--- config.mk ---
export PLATFORM = asap7
export DESIGN_NAME = nes_pad_reader
export DESIGN_NICKNAME = d
export VERILOG_FILES = /design/src/rtl/mario_pkg.sv /design/src/rtl/pad_sync.sv /design/src/rtl/nes_pad_reader.sv
export SDC_FILE = /design/constraint.sdc
export NUM_CORES = 1
export LEC_CHECK = 0
export ABC_CLOCK_PERIOD_IN_PS = 685
export BUFFER_PORTS_ARGS = -buffer_cell BUFx3_ASAP7_75t_R
export CAP_MARGIN = 20
export CORE_MARGIN = 1
export CORE_UTILIZATION = 32
export CORNER = BC
export CTS_BUF_LIST = BUFx8_ASAP7_75t_R
export DETAILED_ROUTE_END_ITERATION = 8
export MAX_ROUTING_LAYER = M5
export PLACE_DENSITY_LB_ADDON = 0.12
export SYNTH_ARGS = -nofsm -noshare
export SYNTH_HDL_FRONTEND = slang
export SYNTH_SLANG_ARGS = --single-unit
export TNS_END_PERCENT = 20
--- constraint.sdc ---
# times in ps, capacitances in fF
create_clock -name clk -period 685 [get_ports clk]
set_input_delay 68.5 -clock clk [delete_from_list [all_inputs] [get_ports clk]]
set_output_delay 68.5 -clock clk [all_outputs]
set_load 0.5 [all_outputs]
--- src/rtl/mario_pkg.sv ---
// mario_pkg: button bit positions and the pad polling FSM state type.
package mario_pkg;
  localparam int BTN_A      = 0;
  localparam int BTN_B      = 1;
  localparam int BTN_SELECT = 2;
  localparam int BTN_START  = 3;
  localparam int BTN_UP     = 4;
  localparam int BTN_DOWN   = 5;
  localparam int BTN_LEFT   = 6;
  localparam int BTN_RIGHT  = 7;
  typedef enum logic [2:0] {
    PAD_IDLE,
    PAD_LATCH,
    PAD_SAMPLE,
    PAD_CLK_HI,
    PAD_CLK_LO,
    PAD_UPDATE
  } pad_state_t;
endpackage

--- src/rtl/pad_sync.sv ---
// pad_sync: 2-flop synchronizer for the pad data line; resets to 1 (button released).
module pad_sync (
  input  logic clk,
  input  logic rst_n,
  input  logic d,
  output logic q
);
  logic m;
  always_ff @(posedge clk or negedge rst_n)
    if (!rst_n) {q, m} <= 2'b11;
    else {q, m} <= {m, d};
endmodule

--- src/rtl/nes_pad_reader.sv ---
// nes_pad_reader: polls a serial NES pad and decodes move/jump/start commands.
// Define PAD_DEBOUNCE_EN to commit buttons only after two identical consecutive frames.
module nes_pad_reader
  import mario_pkg::*;
#(
  parameter int CLK_HALF     = 4,
  parameter int LATCH_CYCLES = 6,
  parameter int POLL_PERIOD  = 833333
) (
  input  logic       clk,
  input  logic       rst_n,
  input  logic       pad_data,
  output logic       pad_latch,
  output logic       pad_clk,
  output logic [7:0] buttons,
  output logic       frame_valid,
  output logic       move_left,
  output logic       move_right,
  output logic       jump,
  output logic       start_game
);
  localparam int FRAME_LEN = LATCH_CYCLES + 8 + 14 * CLK_HALF + 1;
  localparam int PW = $clog2(POLL_PERIOD);
  localparam int HW = $clog2(CLK_HALF + LATCH_CYCLES);
  if (FRAME_LEN >= POLL_PERIOD || CLK_HALF < 3 || LATCH_CYCLES < 3) begin : g_bad_cfg
    $error("nes_pad_reader: invalid CLK_HALF/LATCH_CYCLES/POLL_PERIOD");
  end
  pad_state_t state, nxt;
  logic [PW-1:0] cnt;
  logic [HW-1:0] ph;
  logic [2:0] idx;
  logic [7:0] sr;
  logic sync_data, commit;
  pad_sync u_sync (.clk(clk), .rst_n(rst_n), .d(pad_data), .q(sync_data));
  always_ff @(posedge clk or negedge rst_n)
    if (!rst_n) begin
      state <= PAD_IDLE;
      cnt   <= '0;
      ph    <= '0;
      idx   <= '0;
    end else begin
      state <= nxt;
      cnt   <= cnt == PW'(POLL_PERIOD - 1) ? '0 : cnt + 1'b1;
      ph    <= nxt == state ? ph + 1'b1 : '0;
      idx   <= state == PAD_IDLE ? 3'd0 : state == PAD_SAMPLE ? idx + 3'd1 : idx;
    end
  always_comb begin
    nxt         = state;
    pad_latch   = state == PAD_LATCH;
    pad_clk     = state == PAD_CLK_HI;
    frame_valid = state == PAD_UPDATE && commit;
    unique case (state)
      PAD_IDLE:   nxt = cnt == '0 ? PAD_LATCH : PAD_IDLE;
      PAD_LATCH:  nxt = ph == HW'(LATCH_CYCLES - 1) ? PAD_SAMPLE : PAD_LATCH;
      PAD_SAMPLE: nxt = idx == 3'd7 ? PAD_UPDATE : PAD_CLK_HI;
      PAD_CLK_HI: nxt = ph == HW'(CLK_HALF - 1) ? PAD_CLK_LO : PAD_CLK_HI;
      PAD_CLK_LO: nxt = ph == HW'(CLK_HALF - 1) ? PAD_SAMPLE : PAD_CLK_LO;
      default:    nxt = PAD_IDLE;
    endcase
  end
`ifdef PAD_DEBOUNCE_EN
  logic [7:0] raw_prev;
  logic prev_ok;
  always_ff @(posedge clk or negedge rst_n)
    if (!rst_n) begin
      raw_prev <= '0;
      prev_ok  <= 1'b0;
    end else if (state == PAD_UPDATE) begin
      raw_prev <= sr;
      prev_ok  <= 1'b1;
    end
  assign commit = prev_ok && sr == raw_prev;
`else
  assign commit = 1'b1;
`endif
  // Commands are derived from the capture itself so they land together with the new buttons.
  always_ff @(posedge clk or negedge rst_n)
    if (!rst_n) begin
      sr         <= '0;
      buttons    <= '0;
      move_left  <= 1'b0;
      move_right <= 1'b0;
      jump       <= 1'b0;
      start_game <= 1'b0;
    end else begin
      if (state == PAD_SAMPLE) sr[idx] <= ~sync_data;
      start_game <= frame_valid & sr[BTN_START] & ~buttons[BTN_START];
      if (frame_valid) begin
        buttons    <= sr;
        move_left  <= sr[BTN_LEFT] & ~sr[BTN_RIGHT];
        move_right <= sr[BTN_RIGHT] & ~sr[BTN_LEFT];
        jump       <= sr[BTN_A];
      end
    end
endmodule

==> impl_metrics.yaml, run 1 <==
timing:
  clock_skew_ps: 2.67
  max-slew-margin-rel_pct: 61.2
  fmaxAchievable_mhz: 3300
  final.period_utilization_pct: 44.3
  hold_viol_final: 0
  tns_ps: 0
  slew_viol_final: 0
  holdWs_ps: 28.0
  tightest_slew_ps: 124
  min_period_ps: 303
  setup-violations-final: 0
  grt_setup_unrepaired: "false"
job:
  maxCapViolations: 0
global_routing:
  grt_pass1_vias: 1959
  grt_max_degree: 52
  grt-ovfl-total: 0
  grt.total_usage_pct: 5.97
  grt_first_pass_wirelength_microns: 951
floorplanning:
  die_area_sq_um: 159
  initial_utilization_pct: 32.4
  coreArea_sq_um: 111
  die_h_microns: 12.6
  io_pins: 18
  dieWidth_microns: 12.6
  rows: 39
worst_setup_path:
  crit_buf_inv: 3
  crit_fanout: 20
  crit_chain: "INVx1 > OR3x1 > INVx1 > BUFx3"
  critPathRequiredTime_ps: 617
  worstPathArrival_ps: 235
  cpMostUsedCell: "INVx1"
  start_kind: "flop"
  crit_path_top_delay_cell: "DFFASRHQNx1"
  crit_path_end_kind: "output pin"
  max_stage_delay_ps: 65
  crit_type: "reg2out"
  cp_top_family: "buffers and inverters"
synth:
  ys_warn_count: 1
  ys_seq_area_share_pct: 53.5
  ys_async_sr_fraction_pct: 100
  synth_area_leaders: "DFFASRHQNx1 (53%), NAND2x1 (6.3%), OA21x2 (4.8%)"
  avgSynthCellArea_sq_um: 0.156
  synthFlopType: "DFFASRHQNx1"
  yosys.area.top_type_share_pct: 53.5
  ys_ff_latch: 51
  synth.distinct_cells: 28
  netlist_instances: 232
  syn_area_sq_um: 36.1
  yosys.area.top_type: "DFFASRHQNx1"
clocking:
  numCtsBuffers: 5
  ctsHoldBuffers: 0
  clock_latency_ps: 38
  cts_root_buf: "BUFx8"
  cts.sinks: 51
  cts_resized: 0
  clk_pin_slew_worst_paths_ps: 14
  clk_path_buf_depth: 2
  htreeDepth: 2
  cts_tree: "done"
  postCtsSetupRepairBufs: 0
pwr:
  p_clk_share_pct: 47.7
  sequentialPowerShare_pct: 48.1
  p_int_w: 0.000106
  p_per_area_mw_per_mm2: 3490
  power.switching_w: 0.0000424
  switching_share_pct: 28.6
  ir_drop_uv: 1620
  pwr-share-comb_pct: 4.2
  leakage_nw: 21.2
detailed_routing:
  routed-via-count: 2240
  postRouteWirelength_microns: 573
  dr.pass1.iters: 4
  viasPerCell: 5.96
  drtIter0Drc: 53
  drc: 0
  drtAntennaViolNets: 0
  routedWlPerCell_microns: 1.52
cells_and_area:
  drive_gt1_share_pct: 24.2
  num_antenna_cells: 0
  layout.nets: 300
  syn_to_final_growth_pct: 17.5
placed_design:
  place_hpwl_microns: 400
  gp_congestion: 0.530
  portBuffers: 17
run_status:
  status: "completed"
hold_path:
  hp-class: "in2reg"
==> flip-flops by register name, indices dropped and copies added, names as in the netlist, 3 cells and up <==
| register | cells |
|---|---|
| idx | 3 |
| buttons | 8 |
| state | 3 |
| ph | 4 |
| sr | 8 |
| cnt | 20 |
==> layout by cell type, fill, tap and decap left out, drive strengths merged, types with 7 or more instances in the layout <==
cell type  count
OA21          17
XOR2           9
OR3           20
DFFASRHQN     51
OAI21          9
TIEHI         51
BUF           22
NAND2         26
AND2           7
INV           29
AND3          16
==> layout make-up <==
class | count | area (sq um)
fill | 566 | 69.0
sequential | 51 | 19.3
multi-input combinational | 145 | 15.0
tap | 78 | 2.27
tie | 51 | 2.23
timing repair buffer | 17 | 1.49
inverter | 26 | 1.14
clock buffer | 5 | 0.875
clock inverter | 3 | 0.146
==> synth_stat cells (2+ instances only) <==
cell type / instances
DFFASRHQNx1: 51
INVx1: 26
NAND2x1: 26
OA21x2: 17
AND3x1: 16
OR3x1: 16
BUFx2: 9
OAI21x1: 9
XOR2x2: 9
AND2x2: 7
NOR2x1: 6
AND4x1: 5
OR4x1: 5
AO21x1: 4
OR2x2: 4
OR3x4: 4
AND5x1: 3
XNOR2x2: 3
OA211x2: 2
OR5x1: 2
==> final timing paths <==
| check | from | cells past startpoint | end | slack (ps) |
|---|---|---|---|---|
| worst min-delay path | pad_data | 1 | u_sync.m | 28 |
| max in group asynchronous | rst_n | 1 | u_sync.q | 580 |
| worst max register to register | cnt[0] | 6 | cnt[17] | 422 |
| worst max-delay path | state[1] | 4 | frame_valid | 382 |
| worst min register to register | u_sync.m | 1 | u_sync.q | 31 |
| min in group asynchronous | rst_n | 1 | ph[1] | 48 |
==> through the flow <==
step | power (W) | instances | instance area, sq um | worst slack, ps | utilization [%]
after detailed placement | 0.0000794 | 368 | 41.4 | 421 | 37.2
final | 0.000148 | 376 | 42.5 | 382 | 38.1
after floorplan | 0.0000765 | 282 | 38.3 | 435 | -
after global routing | 0.000153 | 376 | 42.5 | 370 | 38.1
after global placement | 0.0000793 | 368 | 41.4 | 423 | 37.2
after CTS | 0.000150 | 376 | 42.5 | 379 | 38.1
==> layer usage <==
layer	part of all wire [%]	global-route usage, %	wire length [microns]
M3	48	8.42	275
M6	0	-	0
M7	0	-	0
M4	4.7	1.31	27
M2	44	11.1	254
M5	2.8	1.76	16
==> power by group through the flow <==
stage	combinational [W]	clock [W]	sequential [W]
final	0.00000628	0.0000707	0.0000713
after global routing	0.00000691	0.0000747	0.0000713
after CTS	0.00000635	0.0000726	0.0000713
after detailed placement	0.00000635	0	0.0000730
after global placement	0.00000630	0	0.0000730
after floorplan	0.00000366	0	0.0000729
==> logic make-up (layout without fill, tap and decap cells) <==
| logic type | count (synthesis) | count (layout) | synth area share [%] |
|---|---|---|---|
| XOR/XNOR | 12 | 12 | 5.32 |
| AND/OR/NAND/NOR | 96 | 96 | 24.7 |
| AO/OA/AOI/OAI | 37 | 37 | 11.4 |
| flip-flops | 51 | 51 | 53.5 |
| other | 1 | 51 | 0.121 |
| buffers and inverters | 35 | 51 | 4.96 |
Power figures use the tool's default switching activity.
==> run 2, diff against run 1 <==
--- a/config.mk
+++ b/config.mk
@@ -5,7 +5,8 @@
 export SDC_FILE = /design/constraint.sdc
 export NUM_CORES = 1
 export LEC_CHECK = 0
-export ABC_CLOCK_PERIOD_IN_PS = 685
+export ABC_AREA = 1
+export ABC_CLOCK_PERIOD_IN_PS = 280
 export BUFFER_PORTS_ARGS = -buffer_cell BUFx3_ASAP7_75t_R
 export CAP_MARGIN = 20
 export CORE_MARGIN = 1
==> constraint.sdc (replaced) <==
# times in ps, capacitances in fF
create_clock -name clk -period 280 [get_ports clk]
set_input_delay 28 -clock clk [delete_from_list [all_inputs] [get_ports clk]]
set_output_delay 28 -clock clk [all_outputs]
set_load 0.5 [all_outputs]
==> impl_metrics.yaml, run 2 <==
clocking:
  cts_root_buf: "BUFx8"
  htreeDepth: 2
  clock_latency_ps: 39
  clk_pin_slew_worst_paths_ps: 15
  cts.sinks: 51
  cts_resized: 0
  cts_tree: "done"
  clk_path_buf_depth: 2
  numCtsBuffers: 5
cells_and_area:
  reg_top3: "cnt (20), buttons (8), sr (8)"
  layout.nets: 370
  largest_reg_flops: 20
  num_antenna_cells: 0
  most-common-layout-cells: "NOR2x1 (51), DFFASRHQNx1 (51), TIEHIx1 (51)"
  syn_to_final_growth_pct: 14.8
  largest_register: "cnt"
  drive_gt1_share_pct: 16.3
timing:
  max-slew-margin-rel_pct: 60.9
  final.period_utilization_pct: 77.8
  clock_skew_ps: 2.40
  grt_setup_unrepaired: "false"
  slew_viol_final: 0
  tns_ps: 0
  tightest_slew_ps: 125
  fmaxAchievable_mhz: 4590
  min_period_ps: 218
  setup-violations-final: 0
  hold_viol_final: 0
global_routing:
  grt-ovfl-total: 0
  m2_usage_pct: 10.9
  grt_pass1_vias: 2411
  grt-busiest-layer: "M2"
  grt.total_usage_pct: 6.35
  grt_max_degree: 52
  globalRoutem3Util_pct: 9.59
  grt_first_pass_wirelength_mm: 1.13
  grt_use_m4_pct: 1.50
worst_setup_path:
  critPathRequiredTime_ps: 252
  r2r.worst_path.cells: 8
  crit_type: "reg2out"
  crit_fanout: 8
  start_kind: "flop"
  worstPathArrival_ps: 190
  crit_path_end_kind: "output pin"
floorplanning:
  die_area_sq_um: 182
  dieWidth_microns: 13.5
  initial_utilization_pct: 32.6
  io_pins: 18
  rows: 42
  die_h_microns: 13.5
  coreArea_sq_um: 130
pwr:
  p_int_w: 0.000262
  switching_share_pct: 30.3
  power.switching_w: 0.000114
  power.total_w: 0.000376
  p_per_area_mw_per_mm2: 7730
  pwr-share-comb_pct: 4.2
  sequentialPowerShare_pct: 46.3
  ir_drop_uv: 2800
  leakage_nw: 23.6
  p_clk_share_pct: 49.5
synth:
  ys_ff_latch: 51
  ys_seq_area_share_pct: 45.6
  avgSynthCellArea_sq_um: 0.141
  synth_common_cells: "DFFASRHQNx1 (51), NOR2x1 (51), NAND2x1 (41), INVx1 (39), AND3x1 (23)"
  synthFlopType: "DFFASRHQNx1"
  synth.distinct_cells: 30
  netlist_instances: 301
  yosys.area.top_type_share_pct: 45.6
  ys_warn_count: 1
  ys_async_sr_fraction_pct: 100
  yosys.area.top_type: "DFFASRHQNx1"
  synth_area_leaders: "DFFASRHQNx1 (46%), NOR2x1 (11%), NAND2x1 (8.5%)"
  syn_area_sq_um: 42.4
hold_path:
  hp-class: "in2async"
detailed_routing:
  postRouteWirelength_microns: 671
  routed-via-count: 2513
  drtAntennaViolNets: 0
  drc: 0
  viasPerCell: 5.56
  drtIter0Drc: 78
  dr.pass1.iters: 3
  routedWlPerCell_microns: 1.48
placed_design:
  gp_congestion: 0.501
  place_hpwl_microns: 498
  portBuffers: 17
run_status:
  status: "completed"
job:
  maxCapViolations: 0
==> run 2: cell count changes after synthesis, sizes merged, moves of 5 or more <==
cell	delta
NAND3	+6
NOR2	+46
OA21	-12
AND4	-5
NAND2	+19
AND3	+7
INV	+19
OR3	-20
AO21	+16
==> run 2: power by group through the flow <==
stage	Sequential [W]	Clock [W]	Combinational (W)
CTS	0.000174	0.000191	0.0000159
floorplan	0.000178	0	0.00000876
finish	0.000174	0.000186	0.0000159
global placement	0.000178	0	0.0000153
detailed placement	0.000178	0	0.0000153
global route	0.000174	0.000198	0.0000173
==> run 2: cells by family (layout without fill, tap and decap cells) <==
logic type	Yosys count	in the layout	synth area share, %
DFF	51	51	45.6
other	1	51	0.103
AOI/OAI and AO/OA	43	43	10.9
and+or+nand+nor	143	143	32.4
xor gates and xnor gates	8	8	3.03
buffers and inverters	55	72	7.88
==> run 2: metal layers <==
| layer | routed length [microns] | vias up |
|---|---|---|
| M4 | 28 | 15 |
| M1 | - | 1017 |
| M6 | 0 | 0 |
| M2 | 294 | 1411 |
| M7 | 0 | - |
| M5 | 18 | 0 |
| M3 | 329 | 70 |
==> run 2: layout make-up <==
class                      count  area (sq um)
clock buffer                   5         0.875
clock inverter                 3         0.233
fill                         683          81.2
inverter                      45          2.22
multi-input combinational    194          19.6
sequential                    51          19.3
tap                           84          2.45
tie                           51          2.23
timing repair buffer          19          1.63
==> run 2: worst paths after layout <==
| kind | from | endpoint | slack, ps |
|---|---|---|---|
| worst min-delay path | rst_n | cnt[9] | 8 |
| worst max register to register | state[1] | ph[0] | 74 |
| worst min register to register | u_sync.m | u_sync.q | 32 |
| min in group clk | pad_data | u_sync.m | 11 |
| max in group asynchronous | rst_n | u_sync.q | 227 |
| worst max-delay path | state[0] | frame_valid | 62 |
==> run 2: metrics by stage <==
step | utilization (%) | hold slack, ps | instances | cell area [sq um] | worst slack [ps]
after floorplan | - | 2.21 | 351 | 44.5 | 96.4
after global routing | 37.4 | 9.69 | 452 | 48.6 | 54.3
after detailed placement | 36.5 | 28.2 | 442 | 47.4 | 78.8
final | 37.4 | 7.76 | 452 | 48.6 | 62.0
after global placement | 36.5 | 28.2 | 442 | 47.4 | 80.5
after CTS | 37.4 | 8.54 | 452 | 48.6 | 60.9
==> run 2: worst max-delay path, cell delays in order, from the launching register on <==
cell,delay [ps]
DFFASRHQNx1,72
INVx2,23
AND3x1,36
BUFx3,18
==> run 2: timing repair <==
action,4_1_cts,5_1_grt
setup endpoints to repair,0,0
setup buffers,0,0
hold buffers,2,0
hold endpoints to repair,1,0
==> run 3, diff against run 2 <==
--- a/config.mk
+++ b/config.mk
@@ -6,7 +6,7 @@
 export NUM_CORES = 1
 export LEC_CHECK = 0
 export ABC_AREA = 1
-export ABC_CLOCK_PERIOD_IN_PS = 280
+export ABC_CLOCK_PERIOD_IN_PS = 180
 export BUFFER_PORTS_ARGS = -buffer_cell BUFx3_ASAP7_75t_R
 export CAP_MARGIN = 20
 export CORE_MARGIN = 1
==> constraint.sdc (replaced) <==
# times in ps, capacitances in fF
create_clock -name clk -period 180 [get_ports clk]
set_input_delay 18 -clock clk [delete_from_list [all_inputs] [get_ports clk]]
set_output_delay 18 -clock clk [all_outputs]
set_load 0.5 [all_outputs]
==> impl_metrics.yaml, run 3 (same netlist as run 2, synthesis figures left out) <==
run_status:
  status: "completed"
clocking:
  numCtsBuffers: 5
  clock_latency_ps: 39
  cts_tree: "done"
  cts.sinks: 51
  clk_pin_slew_worst_paths_ps: 15
  htreeDepth: 2
  cts_root_buf: "BUFx8"
  clk_path_buf_depth: 2
worst_setup_path:
  cp_top_family: "buffers and inverters"
  crit_fanout: 5
  r2r.worst_path.cells: 5
  critPathRequiredTime_ps: 162
  worst_r2r_endpoint: "cnt[16]"
  max_stage_delay_ps: 43
  crit_buf_inv: 4
  crit_path_top_delay_cell: "DFFASRHQNx1"
  crit_path_end_kind: "output pin"
  reg2reg_from: "cnt[0]"
  crit_type: "reg2out"
  start_kind: "flop"
  crit_chain: "BUFx6f > INVx8 > NOR2x2 > NAND2x2 > INVx5 > BUFx3"
  ff2ff_setup_slack_ps: 5
  worstPathArrival_ps: 158
pwr:
  leakage_nw: 31.5
  power.switching_w: 0.000179
  pwr-share-comb_pct: 4.7
  p_per_area_mw_per_mm2: 10900
  p_int_w: 0.000411
  p_clk_share_pct: 49.5
  switching_share_pct: 30.3
  ir_drop_uv: 4100
  sequentialPowerShare_pct: 45.8
timing:
  grt_setup_unrepaired: "true"
  final.period_utilization_pct: 98.0
  tns_ps: 0
  tightest_slew_ps: 66.5
  clock_skew_ps: 2.89
  setup-violations-final: 0
  fmaxAchievable_mhz: 5670
  timing.final.ws_setup_ps: 3.56
  min_period_ps: 176
  hold_viol_final: 0
  slew_viol_final: 0
  max-slew-margin-rel_pct: 79.2
detailed_routing:
  viasPerCell: 5.29
  postRouteWirelength_microns: 686
  drc: 0
  drtAntennaViolNets: 0
  wl_m4_microns: 28
  dr.pass1.iters: 2
  routedWlPerCell_microns: 1.37
  drt-m2-wl_microns: 291
  routed-wl-m3_microns: 350
  drtIter0Drc: 35
  routed-via-count: 2656
cells_and_area:
  design_area_sq_um: 53.9
  reg_top3: "cnt (20), buttons (8), sr (8)"
  fin_util_pct: 41.5
  largest_register: "cnt"
  num_antenna_cells: 0
  drive_gt1_share_pct: 28.5
  layout.nets: 420
  syn_to_final_growth_pct: 27.3
  largest_reg_flops: 20
  layout_commonest_cell: "BUFx3"
  most-common-layout-cells: "BUFx3 (58), DFFASRHQNx1 (51), TIEHIx1 (51)"
floorplanning:
  rows: 42
  dieWidth_microns: 13.5
  coreArea_sq_um: 130
  die_h_microns: 13.5
  io_pins: 18
  die_area_sq_um: 182
  initial_utilization_pct: 32.6
global_routing:
  grt.total_usage_pct: 6.60
  grt_pass1_vias: 2572
  grt_max_degree: 27
  grt_first_pass_wirelength_mm: 1.19
  grt-ovfl-total: 0
placed_design:
  dp_slack_ps: 1.38
  portBuffers: 17
  placed_cell_area_sq_um: 50.2
  gp_congestion: 0.507
  place_hpwl_microns: 525
hold_path:
  hp-class: "in2async"
job:
  maxCapViolations: 0
run 3: through the flow:
step	power, W	cells	hold WS [ps]
floorplan	0.000291	351	-7.79
global placement	0.000302	471	18.3
finish	0.000590	502	8.43
global route	0.000613	502	8.80
CTS	0.000599	486	9.49
detailed placement	0.000303	471	18.3
run 3: worst max path at each step:
stage,slack [ps],to,startpoint,depth (start not counted)
6_report,4,pad_latch,state[1],6
5_1_grt,-3,pad_latch,state[1],6
4_1_cts,0.002,pad_latch,state[1],6
3_5_place_dp,1,cnt[16],cnt[0],5
3_3_place_gp,3,ph[3],state[0],8
2_1_floorplan,-2,cnt[11],cnt[0],6
run 3: layout make-up:
type                       instances  area [sq um]
clock inverter                     3         0.248
sequential                        51          19.3
tap                               84          2.45
fill                             695          75.9
inverter                          45          2.27
timing repair buffer              69          6.24
clock buffer                       5         0.875
tie                               51          2.23
multi-input combinational        194          20.3
run 3: layer usage:
| layer | global-route usage (%) | up-vias | part of all wire [%] |
|---|---|---|---|
| M4 | 1.77 | 16 | 4.1 |
| M3 | 10.3 | 51 | 51 |
| M1 | - | 1115 | - |
| M6 | - | 0 | 0 |
| M2 | 11.1 | 1474 | 42 |
| M5 | 1.50 | 0 | 2.3 |
| M7 | - | - | 0 |
run 3: timing repair:
action,in CTS,in global routing
setup buffers,1,16
hold endpoints to repair,30,0
hold buffers,6,0
pin swaps,0,13
gates resized for setup,2,12
endpoints found under the setup margin,1,19
run 3: worst register-to-register path, stage by stage, from the launching register on:
cell,delay [ps]
DFFASRHQNx1,53
OR4x2,43
NOR3x2,18
NAND2x1,15
NOR2x1,11
XOR2x2,25
run 3: power groups by stage:
stage	combinational [W]	clock [W]	sequential, W
2_1_floorplan	0.0000136	0	0.000277
3_3_place_gp	0.0000250	0	0.000277
3_5_place_dp	0.0000251	0	0.000277
4_1_cts	0.0000281	0.000300	0.000271
5_1_grt	0.0000305	0.000312	0.000270
6_report	0.0000278	0.000292	0.000270
